### src/rtl/cla_pkg.sv
// Shared types and elaboration helpers for the iterative carry-lookahead adder.
package cla_pkg;

  typedef enum logic [1:0] {
    IDLE = 2'd0,
    BUSY = 2'd1,
    DONE = 2'd2
  } cla_state_e;

  function automatic int cla_ngroups(input int width, input int group);
    return width / group;
  endfunction

  // True when the WIDTH/GROUP pair can be built: GROUP in 1..8 and dividing WIDTH.
  function automatic bit cla_params_ok(input int width, input int group);
    return (group >= 1) && (group <= 8) && (width >= group) && ((width % group) == 0);
  endfunction

endpackage

### src/rtl/cla_group.sv
// One GROUP-bit carry-lookahead slice: every internal carry is a flat sum of
// products of g/p terms and the group carry-in, so there is no ripple path.
module cla_group
  import cla_pkg::*;
#(
  parameter int GROUP = 4
) (
  input  logic [GROUP-1:0] a_i,
  input  logic [GROUP-1:0] b_i,
  input  logic             cg_i,
  output logic [GROUP-1:0] s_o,
  output logic             cout_o,
  output logic             c_msb_o,
  output logic             p_o,
  output logic             g_o
);

  logic [GROUP-1:0] p;
  logic [GROUP-1:0] g;
  logic [GROUP:0]   c;

  assign p = a_i ^ b_i;
  assign g = a_i & b_i;

  // c[i+1] = g[i] | p[i]g[i-1] | ... | p[i]..p[0]cg, one product term per j.
  always_comb begin
    logic carry;
    logic run;
    c     = '0;
    c[0]  = cg_i;
    g_o   = 1'b0;
    carry = 1'b0;
    run   = 1'b0;
    for (int i = 0; i < GROUP; i++) begin
      carry = g[i];
      run   = p[i];
      for (int j = i - 1; j >= 0; j--) begin
        carry = carry | (run & g[j]);
        run   = run & p[j];
      end
      if (i == GROUP - 1) begin
        g_o = carry;
      end
      c[i+1] = carry | (run & cg_i);
    end
  end

  assign s_o     = p ^ c[GROUP-1:0];
  assign cout_o  = c[GROUP];
  assign c_msb_o = c[GROUP-1];
  assign p_o     = &p;

endmodule

### src/rtl/cla_adder_iter.sv
// Multi-cycle adder: resolves one GROUP-bit slice per cycle through a single
// lookahead group, chaining the group carry through a register.
module cla_adder_iter
  import cla_pkg::*;
#(
  parameter int WIDTH = 16,
  parameter int GROUP = 4
) (
  input  logic             clk,
  input  logic             rst,
  input  logic             in_valid,
  output logic             in_ready,
  input  logic [WIDTH-1:0] a,
  input  logic [WIDTH-1:0] b,
  input  logic             cin,
  output logic             out_valid,
  input  logic             out_ready,
  output logic [WIDTH-1:0] sum,
  output logic             cout,
  output logic             ovf,
  output logic [1:0]       dbg_state_o
);

  localparam int NGROUPS = cla_ngroups(WIDTH, GROUP);
  localparam int IDXW    = (NGROUPS > 1) ? $clog2(NGROUPS) : 1;

  if (!cla_params_ok(WIDTH, GROUP)) begin : g_bad_params
    $error("cla_adder_iter: GROUP must be 1..8 and divide WIDTH");
  end

  // Handshakes: a transfer happens on a rising edge where valid && ready are
  // both high; valid never depends on ready, ready never depends on valid.

  cla_state_e       state_q, state_d;
  logic [WIDTH-1:0] a_q, a_d;
  logic [WIDTH-1:0] b_q, b_d;
  logic [IDXW-1:0]  idx_q, idx_d;
  logic             carry_q, carry_d;
  logic [WIDTH-1:0] sum_q, sum_d;
  logic             cout_q, cout_d;
  logic             ovf_q, ovf_d;

  logic [GROUP-1:0] a_slice;
  logic [GROUP-1:0] b_slice;
  logic [GROUP-1:0] grp_s;
  logic             grp_cout;
  logic             grp_c_msb;
  logic             grp_p;
  logic             grp_g;
  logic             last_grp;

  assign last_grp = (idx_q == IDXW'(NGROUPS - 1));

  always_comb begin
    a_slice = '0;
    b_slice = '0;
    for (int gi = 0; gi < NGROUPS; gi++) begin
      if (idx_q == IDXW'(gi)) begin
        a_slice = a_q[gi*GROUP +: GROUP];
        b_slice = b_q[gi*GROUP +: GROUP];
      end
    end
  end

  cla_group #(.GROUP(GROUP)) u_group (
    .a_i     (a_slice),
    .b_i     (b_slice),
    .cg_i    (carry_q),
    .s_o     (grp_s),
    .cout_o  (grp_cout),
    .c_msb_o (grp_c_msb),
    .p_o     (grp_p),
    .g_o     (grp_g)
  );

  // State and datapath registers.
  always_ff @(posedge clk) begin
    if (rst) begin
      state_q <= IDLE;
      a_q     <= '0;
      b_q     <= '0;
      idx_q   <= '0;
      carry_q <= 1'b0;
      sum_q   <= '0;
      cout_q  <= 1'b0;
      ovf_q   <= 1'b0;
    end else begin
      state_q <= state_d;
      a_q     <= a_d;
      b_q     <= b_d;
      idx_q   <= idx_d;
      carry_q <= carry_d;
      sum_q   <= sum_d;
      cout_q  <= cout_d;
      ovf_q   <= ovf_d;
    end
  end

  always_comb begin
    state_d = state_q;
    unique case (state_q)
      IDLE:    if (in_valid) state_d = BUSY;
      BUSY:    if (last_grp) state_d = DONE;
      DONE:    if (out_ready) state_d = IDLE;
      default: state_d = IDLE;
    endcase
  end

  always_comb begin
    in_ready  = (state_q == IDLE);
    out_valid = (state_q == DONE);
    a_d       = a_q;
    b_d       = b_q;
    idx_d     = idx_q;
    carry_d   = carry_q;
    sum_d     = sum_q;
    cout_d    = cout_q;
    ovf_d     = ovf_q;
    unique case (state_q)
      IDLE: begin
        if (in_valid) begin
          a_d     = a;
          b_d     = b;
          carry_d = cin;
          idx_d   = '0;
        end
      end
      BUSY: begin
        for (int gi = 0; gi < NGROUPS; gi++) begin
          if (idx_q == IDXW'(gi)) sum_d[gi*GROUP +: GROUP] = grp_s;
        end
        // Chained carry from the group generate/propagate pair.
        carry_d = grp_g | (grp_p & carry_q);
        idx_d   = last_grp ? '0 : idx_q + IDXW'(1);
        if (last_grp) begin
          cout_d = grp_g | (grp_p & carry_q);
          ovf_d  = grp_cout ^ grp_c_msb;
        end
      end
      default: ;
    endcase
  end

  assign sum         = sum_q;
  assign cout        = cout_q;
  assign ovf         = ovf_q;
  assign dbg_state_o = state_q;

endmodule

### config.mk
export PLATFORM = asap7
export DESIGN_NAME = cla_adder_iter
export DESIGN_NICKNAME = d
export VERILOG_FILES = /design/src/rtl/cla_pkg.sv /design/src/rtl/cla_group.sv /design/src/rtl/cla_adder_iter.sv
export SDC_FILE = /design/constraint.sdc
export NUM_CORES = 1
export LEC_CHECK = 0
export ABC_AREA = 1
export BUFFER_PORTS_ARGS = -buffer_cell BUFx2_ASAP7_75t_R
export CORE_MARGIN = 1.2
export CORE_UTILIZATION = 45
export CORNER = BC
export DETAILED_ROUTE_END_ITERATION = 8
export PLACE_DENSITY_LB_ADDON = 0.08
export SYNTH_ARGS = -nofsm -noshare
export SYNTH_HDL_FRONTEND = slang
export SYNTH_SLANG_ARGS = --single-unit
### constraint.sdc
# times in ps, capacitances in fF
create_clock -name clk -period 290 [get_ports clk]
set_clock_uncertainty 5 [all_clocks]
set_input_delay 14.5 -clock clk [delete_from_list [all_inputs] [get_ports clk]]
set_output_delay 14.5 -clock clk [all_outputs]
set_load 5 [all_outputs]
# Word-level counts from Yosys, hierarchy flattened
# Cells that the tools add are included.
# word_totals
output_inout_bits,22
in_bits,37
wordCells,80
ff_bits,55
# classes
n_eq_ne,8
mux,17
reduce_logical,11
n_addsub,1
n_bitwise,32
# ops
cell,count
4-bit two-way mux,8
1-bit bitwise AND,17
2-bit AND reduction,6
1-bit bitwise OR,11
2-bit two-way mux,5
4-bit XOR,2
"2-bit equality test, second input constant",3
2-bit one-hot mux with 3 select lines,1
4-bit bitwise AND,1
"2-bit by 1-bit equality test with 1-bit output, second input constant",2
2-bit zero test,2
"2-bit != test, second input constant",2
2-bit one-hot mux with 2 select lines,1
4-bit AND reduction,1
3-bit AND reduction,1
"2-bit by 1-bit adder with 2-bit output, second input constant",1
"2-bit by 1-bit != test with 1-bit output, second input constant",1
1-bit one-hot mux with 2 select lines,1
2-bit nonzero test,1
1-bit two-way mux,1
1-bit XOR,1

# Logic depth before layout (Yosys ltp)
# Gate-level depths: netlist of the first run.
# depth
depth_word,12
ltp_mapped,12

# Cells and area by module
# A second synthesis of the first run with hierarchy kept.
# unflattened
cells_unflattened,377
hier_area_um2,46.977
# by_module_without_submodules
module,cells_per_inst,seq_area_each_um2,area_each_um2,instances
cla_adder_iter,344,16.038,43.536,1
cla_group,33,0.000,3.441,1

# Worst setup path after synthesis of the first run
# No wires, ideal clock.
# synth_path
path_type,register -> register
startpoint,register idx_q[1]
endpoint,register sum_q[13] (netlist: sum[13])
required_time_ps,269.8
stages_incl_launch_ff,9
setup_time_ps,15.2
t_arrival_ps,244.3
setup_slack_ps,25.6
n_path_buf,2
cell_sequence,DFFHQNx1 > BUFx6f > NOR2x2 > BUFx6f > AO22x1 > AO221x1 > FAx1 > FAx1 > OA21x2
# synth_via
elab_chain_len,9
elab_cells_between_ends,18
classes_between,eq/ne (3); mux (8); bitwise (5); reduce/logical (2)
# synth_lines
element,line_no,rtl
start: declaration,cla_adder_iter.sv:37,"logic [IDXW-1:0] idx_q, idx_d;"
start signal: assignment,cla_adder_iter.sv:91,idx_q <= idx_d;
2-bit zero test,cla_adder_iter.sv:58,if (idx_q == IDXW'(gi)) begin
4-bit two-way mux (4 in a row),cla_adder_iter.sv:58,
4-bit XOR,cla_group.sv:22,assign p = a_i ^ b_i;
1-bit bitwise AND,cla_group.sv:44,c[i+1] = carry | (run & cg_i);
1-bit bitwise OR,cla_group.sv:44,
4-bit XOR (*),cla_group.sv:48,assign s_o = p ^ c[GROUP-1:0];
net grp_s[1],cla_adder_iter.sv:45,logic [GROUP-1:0] grp_s;
end signal: assignment,cla_adder_iter.sv:93,sum_q <= sum_d;
end: declaration,cla_adder_iter.sv:39,"logic [WIDTH-1:0] sum_q, sum_d;"
# The timed path passes the listed nets; every way through them passes the cells marked *.
# A chain may end at the register's enable or synchronous reset.

# Worst setup path after layout of the first run
# layout_path
startpoint,register idx_q[0]
endpoint,register sum_q[11] (netlist: sum[11])
# layout_via
elab_chain_len,11
elab_cells_between_ends,24
classes_between,eq/ne (3); mux (8); bitwise (11); reduce/logical (2)
# layout_lines
element,line_no,rtl
2-bit zero test,cla_adder_iter.sv:58,
4-bit two-way mux (4 in a row),cla_adder_iter.sv:58,
4-bit XOR or 4-bit bitwise AND (tied branches),"cla_group.sv:22, cla_group.sv:23",
"1-bit bitwise AND, on equally long branches","cla_group.sv:38, cla_group.sv:39",
1-bit bitwise OR (tied with other cells),cla_group.sv:38,carry = carry | (run & g[j]);
1-bit bitwise OR or 1-bit bitwise AND (tied branches),"cla_group.sv:38, cla_group.sv:44",
1-bit bitwise OR,cla_group.sv:44,
4-bit XOR,cla_group.sv:48,
# Parallel ways exist; a longest one is shown, timed or not.

==> flow_summary.yaml, run 1 <==
outcome:
  status: "completed"
routing:
  drtAntennaViolNets: 0
  wl_um: 764
  dr.pass1.iters: 4
  first_iter_violations: 76
  num_vias: 2909
  wl_m4_um: 36
  wl_m3_um: 383
  drcViolationCount: 0
  m2_length_um: 305
  drt-vias-per-instance: 5.78
  wl_per_cell_um: 1.52
clock_tree:
  clkLatencyLatePin_ps: 44
  clock_path_buffers: 2
  cts_buffers: 5
  clk_pin_slew_ps: 37
  cts_tree: "built"
  htreeDepth: 2
  clock_sinks: 55
  clock-root-buffer: "BUFx2"
finish:
  nets: 476
  diodes: 0
  fin_util_pct: 61.5
  area_growth_pct: 30.4
  final_area_um2: 50.3
  drive_gt1_share_pct: 54.5
timing:
  clock.fmax_mhz: 3640
  fin_crit_ps: 274
  setup_viol: 0
  grt_setup_unrepaired: "no"
  hold_violations: 0
  maxSlewHeadroom_pct: 64.6
  period_share_pct: 94.6
  worst_pin_slew_ps: 113
  fin_setup_tns_ps: 0
  drv_slew: 0
job:
  maxCapViolCount: 0
die:
  start_util_pct: 47.1
  core_um2: 81.8
  die_area_um2: 136
  row_count: 33
  io_pins: 59
  chipHeight_um: 11.7
  die_width_um: 11.7
power_and_ir_drop:
  p_clk_share_pct: 22.2
  power.density_nw_per_um2: 13000
  ir_worst_vdd_mv: 3.53
  p_int_mw: 0.458
  share_comb_of_total_power_pct: 28.4
  p_leak_nw: 30.2
  p_switching_mw: 0.197
  p_total_mw: 0.655
  netSwitchingFraction_pct: 30.0
  seqPwrFrac_pct: 49.4
min_path:
  hp-start: "b[4]"
  hp-class: "in -> reg"
  hold_path_depth: 4
  holdPathEnd: "b_q[4]$_SDFFE_PP0P_"
critical_path:
  worstSetupEndpointType: "flip-flop"
  slowest_stage: "DFFHQNx2"
  startpoint_type: "flip-flop"
  reg2reg_slack_ps: 16
  crit_path_max_fanout: 6
  r2r_end: "sum[11]$_SDFFE_PP0P_"
  crit_family: "compound AO/OA/AOI/OAI gates"
  r2r-start: "idx_q[0]$_SDFFE_PP0P_"
  path_cells: "INVx2 > NOR2x1 > AO22x1 > AO221x1 > FAx1 > OAI21x1 > AOI21x1 > INVx2 > XOR2x1 > AOI21x1"
  slowest_delay_ps: 62
  arrival_ps: 302
  setup.worst_path.class: "reg -> reg"
  ff2ff_path_depth: 10
  crit_buf_inv: 2
  required_ps: 318
place:
  dp_hpwl_um: 546
  placed_area_um2: 44.0
  numPortBuffers: 58
  place_congestion: 0.534
synth:
  synth-async-reset-ratio_pct: 0
  ys_ff_latch: 55
  yosys_warnings: 1
  synth_area_per_cell_um2: 0.127
  ys_types: 26
  yosysSeqAreaShare_pct: 41.6
  synthesis.nets: 343
  synth_cells: 304
  ys.flop_type: "DFFHQNx1"
  syn_area_um2: 38.6
grt:
  grt_max_degree: 44
  grt_pass1_vias: 2946
  grt_pass1_wl_mm: 1.27
  track_usage_pct: 7.04
  overflow: 0
-- cell families after synthesis --
kind of cell | synth area share (%)
buf+inv | 10.5
flops | 41.6
xor+xnor | 0.870
fa+ha+maj | 1.06
compound gates | 37.5
simple gates | 8.51
-- worst max-delay path by stage --
stage / slack [ps] / cells past startpoint / endpoint / startpoint
2_1_floorplan: 26 / 8 / sum[13]$_SDFFE_PP0P_ / idx_q[1]$_SDFFE_PP0P_
5_1_grt: 5 / 9 / sum[11]$_SDFFE_PP0P_ / idx_q[1]$_SDFFE_PP0P_
3_3_place_gp: 11 / 7 / sum[1]$_SDFFE_PP0P_ / idx_q[0]$_SDFFE_PP0P_
6_report: 16 / 10 / sum[11]$_SDFFE_PP0P_ / idx_q[0]$_SDFFE_PP0P_
4_1_cts: 6 / 7 / sum[1]$_SDFFE_PP0P_ / idx_q[0]$_SDFFE_PP0P_
3_5_place_dp: 7 / 7 / sum[9]$_SDFFE_PP0P_ / idx_q[0]$_SDFFE_PP0P_
-- cells in the mapped netlist (2+ instances only) --
cell type	instances	area, um2
INVx2	2	0.117
OAI21x1	3	0.350
AND2x4	2	0.292
NOR2x1	10	0.875
NAND2x1	5	0.437
NOR2x2	3	0.437
FAx1	2	0.408
AO221x1	2	0.292
OA21x2	69	7.04
DFFHQNx1	55	16.0
AO21x1	16	1.40
BUFx2	11	0.802
AO22x1	4	0.525
AOI21x1	39	4.55
INVx1	58	2.54
BUFx6f	3	0.437
AND2x2	10	0.875
AND3x1	2	0.175
-- worst register-to-register path, stage delays in order (launching register included) --
cell      delay (ps)
DFFHQNx2          62
INVx2             14
NOR2x1            15
AO22x1            25
AO221x1           27
FAx1              34
OAI21x1           16
AOI21x1           18
INVx2             11
XOR2x1            25
AOI21x1           12
-- layer usage --
layer  GRT usage (%)  part of all wire (%)
M5              2.61                   5.0
M7                 0                     0
M4              2.12                   4.7
M6                 0                     0
M3              14.8                    50
M2              14.7                    40
-- layout make-up --
type,count,area (um2)
sequential,55,16.1
multi-input combinational,173,18.5
tap,66,1.92
inverter,61,2.73
fill,497,31.5
timing repair buffer,141,10.4
clock buffer,7,0.714
-- layout by cell type, fill, tap and decap left out --
cell type	Yosys	final
BUFx3	1	8
OAI22x1	1	1
BUFx12	0	1
OR2x2	1	1
AND3x1	2	2
AOI21x1	39	39
OA21x2	69	69
AOI22x1	1	1
DFFHQNx1	55	54
INVx1	58	58
XNOR2x2	1	1
INVx2	2	2
AND2x4	2	2
AO21x1	16	16
NOR2x2	3	3
DFFHQNx2	0	1
INVx3	1	1
XOR2x1	1	1
FAx1	2	2
OAI21x1	3	3
NAND2x1	5	5
BUFx2	11	138
NOR2x1	10	10
AND4x1	1	1
AND2x2	10	10
AO221x1	2	2
BUFx4f	0	1
AO22x1	4	4
-- power groups by stage --
stage	Sequential [mW]	Combinational [mW]	Clock, mW
global placement	0.333	0.162	0
detailed placement	0.334	0.162	0
floorplan	0.331	0.138	0
finish	0.323	0.186	0.145
CTS	0.323	0.181	0.145
global route	0.324	0.195	0.152
-- through the flow --
stage,instances,worst slack [ps],hold slack [ps]
floorplan,304,25.6,15.1
CTS,493,6.24,0.631
global placement,420,11.1,26.5
global route,503,5.25,0.0650
detailed placement,420,6.82,26.6
finish,503,15.6,0.480
-- state kept, by name, summed over array words and instances, names as in the netlist --
register	flops
carry_q	1
idx_q	2
b_q	16
a_q	16
ovf	1
cout	1
sum	16
dbg_state_o	2
-- repair_timing --
action,CTS,global route
resized for setup,0,1
setup buffers,0,1
hold buffers,66,9
setup endpoints to repair,0,4
hold endpoints to repair,34,9
No activity file was read; power rests on OpenSTA's default activity.
==> inputs of run 2 (changes only) <==
--- a/config.mk
+++ b/config.mk
@@ -10,6 +10,7 @@
 export CORE_MARGIN = 1.2
 export CORE_UTILIZATION = 45
 export CORNER = BC
+export CTS_BUF_LIST = BUFx8_ASAP7_75t_R
 export DETAILED_ROUTE_END_ITERATION = 8
 export PLACE_DENSITY_LB_ADDON = 0.08
 export SYNTH_ARGS = -nofsm -noshare
==> flow_summary.yaml, run 2 (synthesis gave the netlist of run 1 again) <==
die:
  chipHeight_um: 11.7
  start_util_pct: 47.1
  core_um2: 81.8
  die_width_um: 11.7
  io_pins: 59
  die_area_um2: 136
  row_count: 33
clock_tree:
  clock_path_buffers: 2
  clock_sinks: 55
  cts_setup_buffers: 0
  clock-root-buffer: "BUFx8"
  htreeDepth: 2
  cts_repair_resize_count: 0
  clk_pin_slew_ps: 14
  cts_buffers: 5
  clkLatencyLatePin_ps: 38
  cts_hold_buf: 65
  cts_tree: "built"
timing:
  setup_viol: 0
  maxSlewHeadroom_pct: 65.2
  clock.fmax_mhz: 3560
  hold_violations: 0
  grt_setup_unrepaired: "no"
  worst_pin_slew_ps: 111
  drv_slew: 0
  fin_ws_ps: 9.42
  fin_setup_tns_ps: 0
  fin_crit_ps: 281
  period_share_pct: 96.8
critical_path:
  required_ps: 315
  setup.worst_path.class: "reg -> reg"
  worstSetupEndpointType: "flip-flop"
  arrival_ps: 306
  startpoint_type: "flip-flop"
  crit_path_max_fanout: 6
  reg2reg_slack_ps: 9
power_and_ir_drop:
  power.density_nw_per_um2: 13900
  p_leak_nw: 30.1
  p_total_mw: 0.692
  ir_worst_vdd_mv: 4.25
finish:
  layout_commonest_cell: "BUFx2"
  diodes: 0
  drive_gt1_share_pct: 53.1
  nets: 465
  area_growth_pct: 29.3
  nFillCells: 503
  mostFrequentLayoutCells: "BUFx2, OA21x2, INVx1, DFFHQNx1, AOI21x1"
grt:
  overflow: 0
  grt_pass1_wl_mm: 1.28
  track_usage_pct: 7.13
  grt_pass1_vias: 2953
  grt_max_degree: 44
place:
  numPortBuffers: 58
  dp_hpwl_um: 546
  place_ws_ps: 6.82
  place_congestion: 0.534
routing:
  wl_um: 755
  drtAntennaViolNets: 0
  first_iter_violations: 87
  wl_per_cell_um: 1.53
  num_vias: 2891
  dr.pass1.iters: 4
  drcViolationCount: 0
  drt-vias-per-instance: 5.88
job:
  maxCapViolCount: 0
outcome:
  status: "completed"
min_path:
  hp-class: "in -> reg"
## run 2: stage by stage
| step | hold WS [ps] | cell area (um2) | util [%] | std cells |
|---|---|---|---|---|
| after floorplan | 15.1 | 38.6 | - | 304 |
| after global placement | 26.5 | 44.0 | 53.8 | 420 |
| after detailed placement | 26.6 | 44.0 | 53.8 | 420 |
| after CTS | 0.262 | 49.8 | 60.9 | 492 |
| after global routing | 0.179 | 49.8 | 60.9 | 492 |
| final | 0.240 | 49.8 | 60.9 | 492 |
## run 2: worst max-delay path, stage by stage, from the launching register on
cell      delay [ps]
DFFHQNx1          60
INVx2             16
NOR2x1            16
AO22x1            25
AO221x1           27
FAx1              31
FAx1              65
OA21x2            26
## run 2: layer usage
| layer | wire length, um | global-route usage [%] | vias up |
|---|---|---|---|
| M5 | 39 | 2.70 | 0 |
| M7 | 0 | 0 | - |
| M3 | 373 | 15.0 | 104 |
| M2 | 299 | 14.8 | 1530 |
| M4 | 42 | 2.12 | 35 |
| M1 | - | - | 1222 |
| M6 | 0 | 0 | 0 |
## run 2: cell type report
type / count / area (um2) / area share, %
multi-input combinational: 173 / 18.5 / 37.1
sequential: 55 / 16.0 / 32.2
timing repair buffer: 130 / 9.58 / 19.2
inverter: 61 / 2.73 / 5.47
tap: 66 / 1.92 / 3.86
clock buffer: 6 / 1.05 / 2.11
clock inverter: 1 / 0.0583 / 0.117
## run 2: report_power, final
part	internal (mW)	total (mW)	switching, mW
Clock	0.0952	0.187	0.0917
Sequential	0.312	0.324	0.0120
Combinational	0.0867	0.180	0.0937
Total	0.494	0.692	0.197
## run 2: final timing paths
| path | start | endpoint | cells past startpoint |
|---|---|---|---|
| hold / removal | out_ready | dbg_state_o[1]$_SDFFE_PP0P_ | 4 |
| hold reg to reg | sum[0]$_SDFFE_PP0P_ | sum[0]$_SDFFE_PP0P_ | 1 |
| setup reg to reg | idx_q[0]$_SDFFE_PP0P_ | sum[5]$_SDFFE_PP0P_ | 7 |
| setup / recovery | idx_q[0]$_SDFFE_PP0P_ | sum[5]$_SDFFE_PP0P_ | 7 |
==> inputs of run 3 (changes only) <==
--- a/config.mk
+++ b/config.mk
@@ -7,10 +7,11 @@
 export LEC_CHECK = 0
 export ABC_AREA = 1
 export BUFFER_PORTS_ARGS = -buffer_cell BUFx2_ASAP7_75t_R
+export CELL_PAD_IN_SITES_DETAIL_PLACEMENT = 1
+export CELL_PAD_IN_SITES_GLOBAL_PLACEMENT = 1
 export CORE_MARGIN = 1.2
-export CORE_UTILIZATION = 45
+export CORE_UTILIZATION = 43
 export CORNER = BC
-export CTS_BUF_LIST = BUFx8_ASAP7_75t_R
 export DETAILED_ROUTE_END_ITERATION = 8
 export PLACE_DENSITY_LB_ADDON = 0.08
 export SYNTH_ARGS = -nofsm -noshare
==> constraint.sdc (replaced) <==
# times in ps, capacitances in fF
create_clock -name clk -period 270 [get_ports clk]
set_clock_uncertainty 5 [all_clocks]
set_input_delay 13.5 -clock clk [delete_from_list [all_inputs] [get_ports clk]]
set_output_delay 13.5 -clock clk [all_outputs]
set_load 5 [all_outputs]
==> flow_summary.yaml, run 3 (synthesis gave the netlist of run 1 again) <==
outcome:
  status: "completed"
finish:
  area_growth_pct: 37.2
  nets: 508
  nFillCells: 705
  diodes: 0
  drive_gt1_share_pct: 57.7
  layout_commonest_cell: "BUFx2"
  mostFrequentLayoutCells: "BUFx2, OA21x2, INVx1, DFFHQNx1, AOI21x1"
critical_path:
  startpoint_type: "flip-flop"
  crit_path_max_fanout: 4
  crit_start: "idx_q[1]$_SDFFE_PP0P_"
  arrival_ps: 291
  required_ps: 299
  worstSetupEndpointType: "flip-flop"
  r2r-start: "idx_q[1]$_SDFFE_PP0P_"
  setup.worst_path.class: "reg -> reg"
power_and_ir_drop:
  ir_worst_vdd_mv: 3.62
  p_clk_share_pct: 22.2
  p_switching_mw: 0.226
  netSwitchingFraction_pct: 30.6
  share_comb_of_total_power_pct: 30.9
  p_total_mw: 0.738
  p_leak_nw: 32.4
  power.density_nw_per_um2: 13900
  p_int_mw: 0.512
  seqPwrFrac_pct: 46.9
timing:
  setup_viol: 0
  fin_crit_ps: 262
  grt_setup_unrepaired: "no"
  hold_violations: 0
  clock.fmax_mhz: 3810
  period_share_pct: 97.2
  hold-worst-slack_ps: 2.24
  drv_slew: 0
  worst_pin_slew_ps: 170
  maxSlewHeadroom_pct: 46.8
job:
  maxCapViolCount: 0
place:
  numPortBuffers: 58
  dp_hpwl_um: 608
  place_congestion: 0.548
min_path:
  hp-class: "in -> reg"
  hp-start: "in_valid"
routing:
  drtAntennaViolNets: 0
  wl_m3_um: 517
  drt-vias-per-instance: 5.87
  wl_um: 950
  wl_m4_um: 48
  dr.pass1.iters: 2
  num_vias: 3158
  m2_length_um: 352
  first_iter_violations: 49
  wl_per_cell_um: 1.77
  drcViolationCount: 0
clock_tree:
  clock_sinks: 55
  clkLatencyLatePin_ps: 45
  htreeDepth: 2
  clock_path_buffers: 2
  cts_tree: "built"
  cts_buffers: 5
  clock-root-buffer: "BUFx2"
  clk_pin_slew_ps: 39
grt:
  grt_pass1_wl_mm: 1.53
  track_usage_pct: 8.48
  overflow: 0
  grt_pass1_vias: 3230
  grt_max_degree: 44
die:
  chipHeight_um: 11.9
  die_area_um2: 141
  start_util_pct: 44.7
  core_um2: 86.3
  io_pins: 59
  row_count: 34
  die_width_um: 11.9
## run 3: cell types whose count changed in the layout (fill, tap and decap cells not counted), sizes merged
cell,delta
BUF,+44
## run 3: through the flow
step	cell area, um2	util (%)	TNS (ps)	instances	worst slack [ps]
finish	52.9	61.3	0	538	7.59
global route	52.9	61.3	0	538	0.248
floorplan	38.6	-	0	304	5.55
CTS	52.3	60.6	0	531	0.959
detailed placement	44.3	51.4	-11.9	425	-3.03
global placement	44.3	51.4	0	425	2.76
## run 3: final timing paths
kind	endpoint	slack (ps)	cells past startpoint
worst max-delay path	sum[11]$_SDFFE_PP0P_	8	10
worst min-delay path	idx_q[0]$_SDFFE_PP0P_	2	4
worst max register to register	sum[11]$_SDFFE_PP0P_	8	10
worst min register to register	sum[4]$_SDFFE_PP0P_	33	1
## run 3: critical path, stage by stage, from the launching register on
cell and delay [ps]:
DFFHQNx2 55, BUFx3 18, NOR2x2 9, AO22x1 19, AO221x1 27, FAx1 33
OAI21x1 15, AOI21x1 19, INVx2 11, XOR2x1 25, AOI21x1 12
## run 3: what timing repair did
action                                  4_1_cts  5_1_grt
setup buffers                                 2        3
hold buffers                                 96        4
resized for setup                             0        3
endpoints found under the setup margin        4       13
pin swaps                                     1        3
endpoints found under the hold margin        34        4
## run 3: area by class of cell
class,instances,area (um2),area share (%)
Clock buffer,7,0.714,1.35
Clock inverter,1,0.0729,0.138
Sequential cell,55,16.1,30.3
Inverter,61,2.73,5.15
Tap cell,68,1.98,3.75
Multi-Input combinational cell,173,18.5,34.9
Timing Repair Buffer,173,12.9,24.4
## run 3: power groups by stage
stage	clock network [mW]	logic, mW	registers (mW)
6_report	0.164	0.228	0.346
5_1_grt	0.172	0.238	0.347
4_1_cts	0.164	0.221	0.346
3_5_place_dp	0	0.180	0.357
3_3_place_gp	0	0.179	0.357
2_1_floorplan	0	0.148	0.355
## run 3: layer usage
metal / GRT usage [%] / share of wire, % / up-vias
M5: 2.12 / 3.4 / 0
M3: 19.8 / 54 / 107
M1: - / - / 1309
M6: 0 / 0 / 0
M4: 2.29 / 5.1 / 38
M7: 0 / 0 / -
M2: 16.4 / 37 / 1704
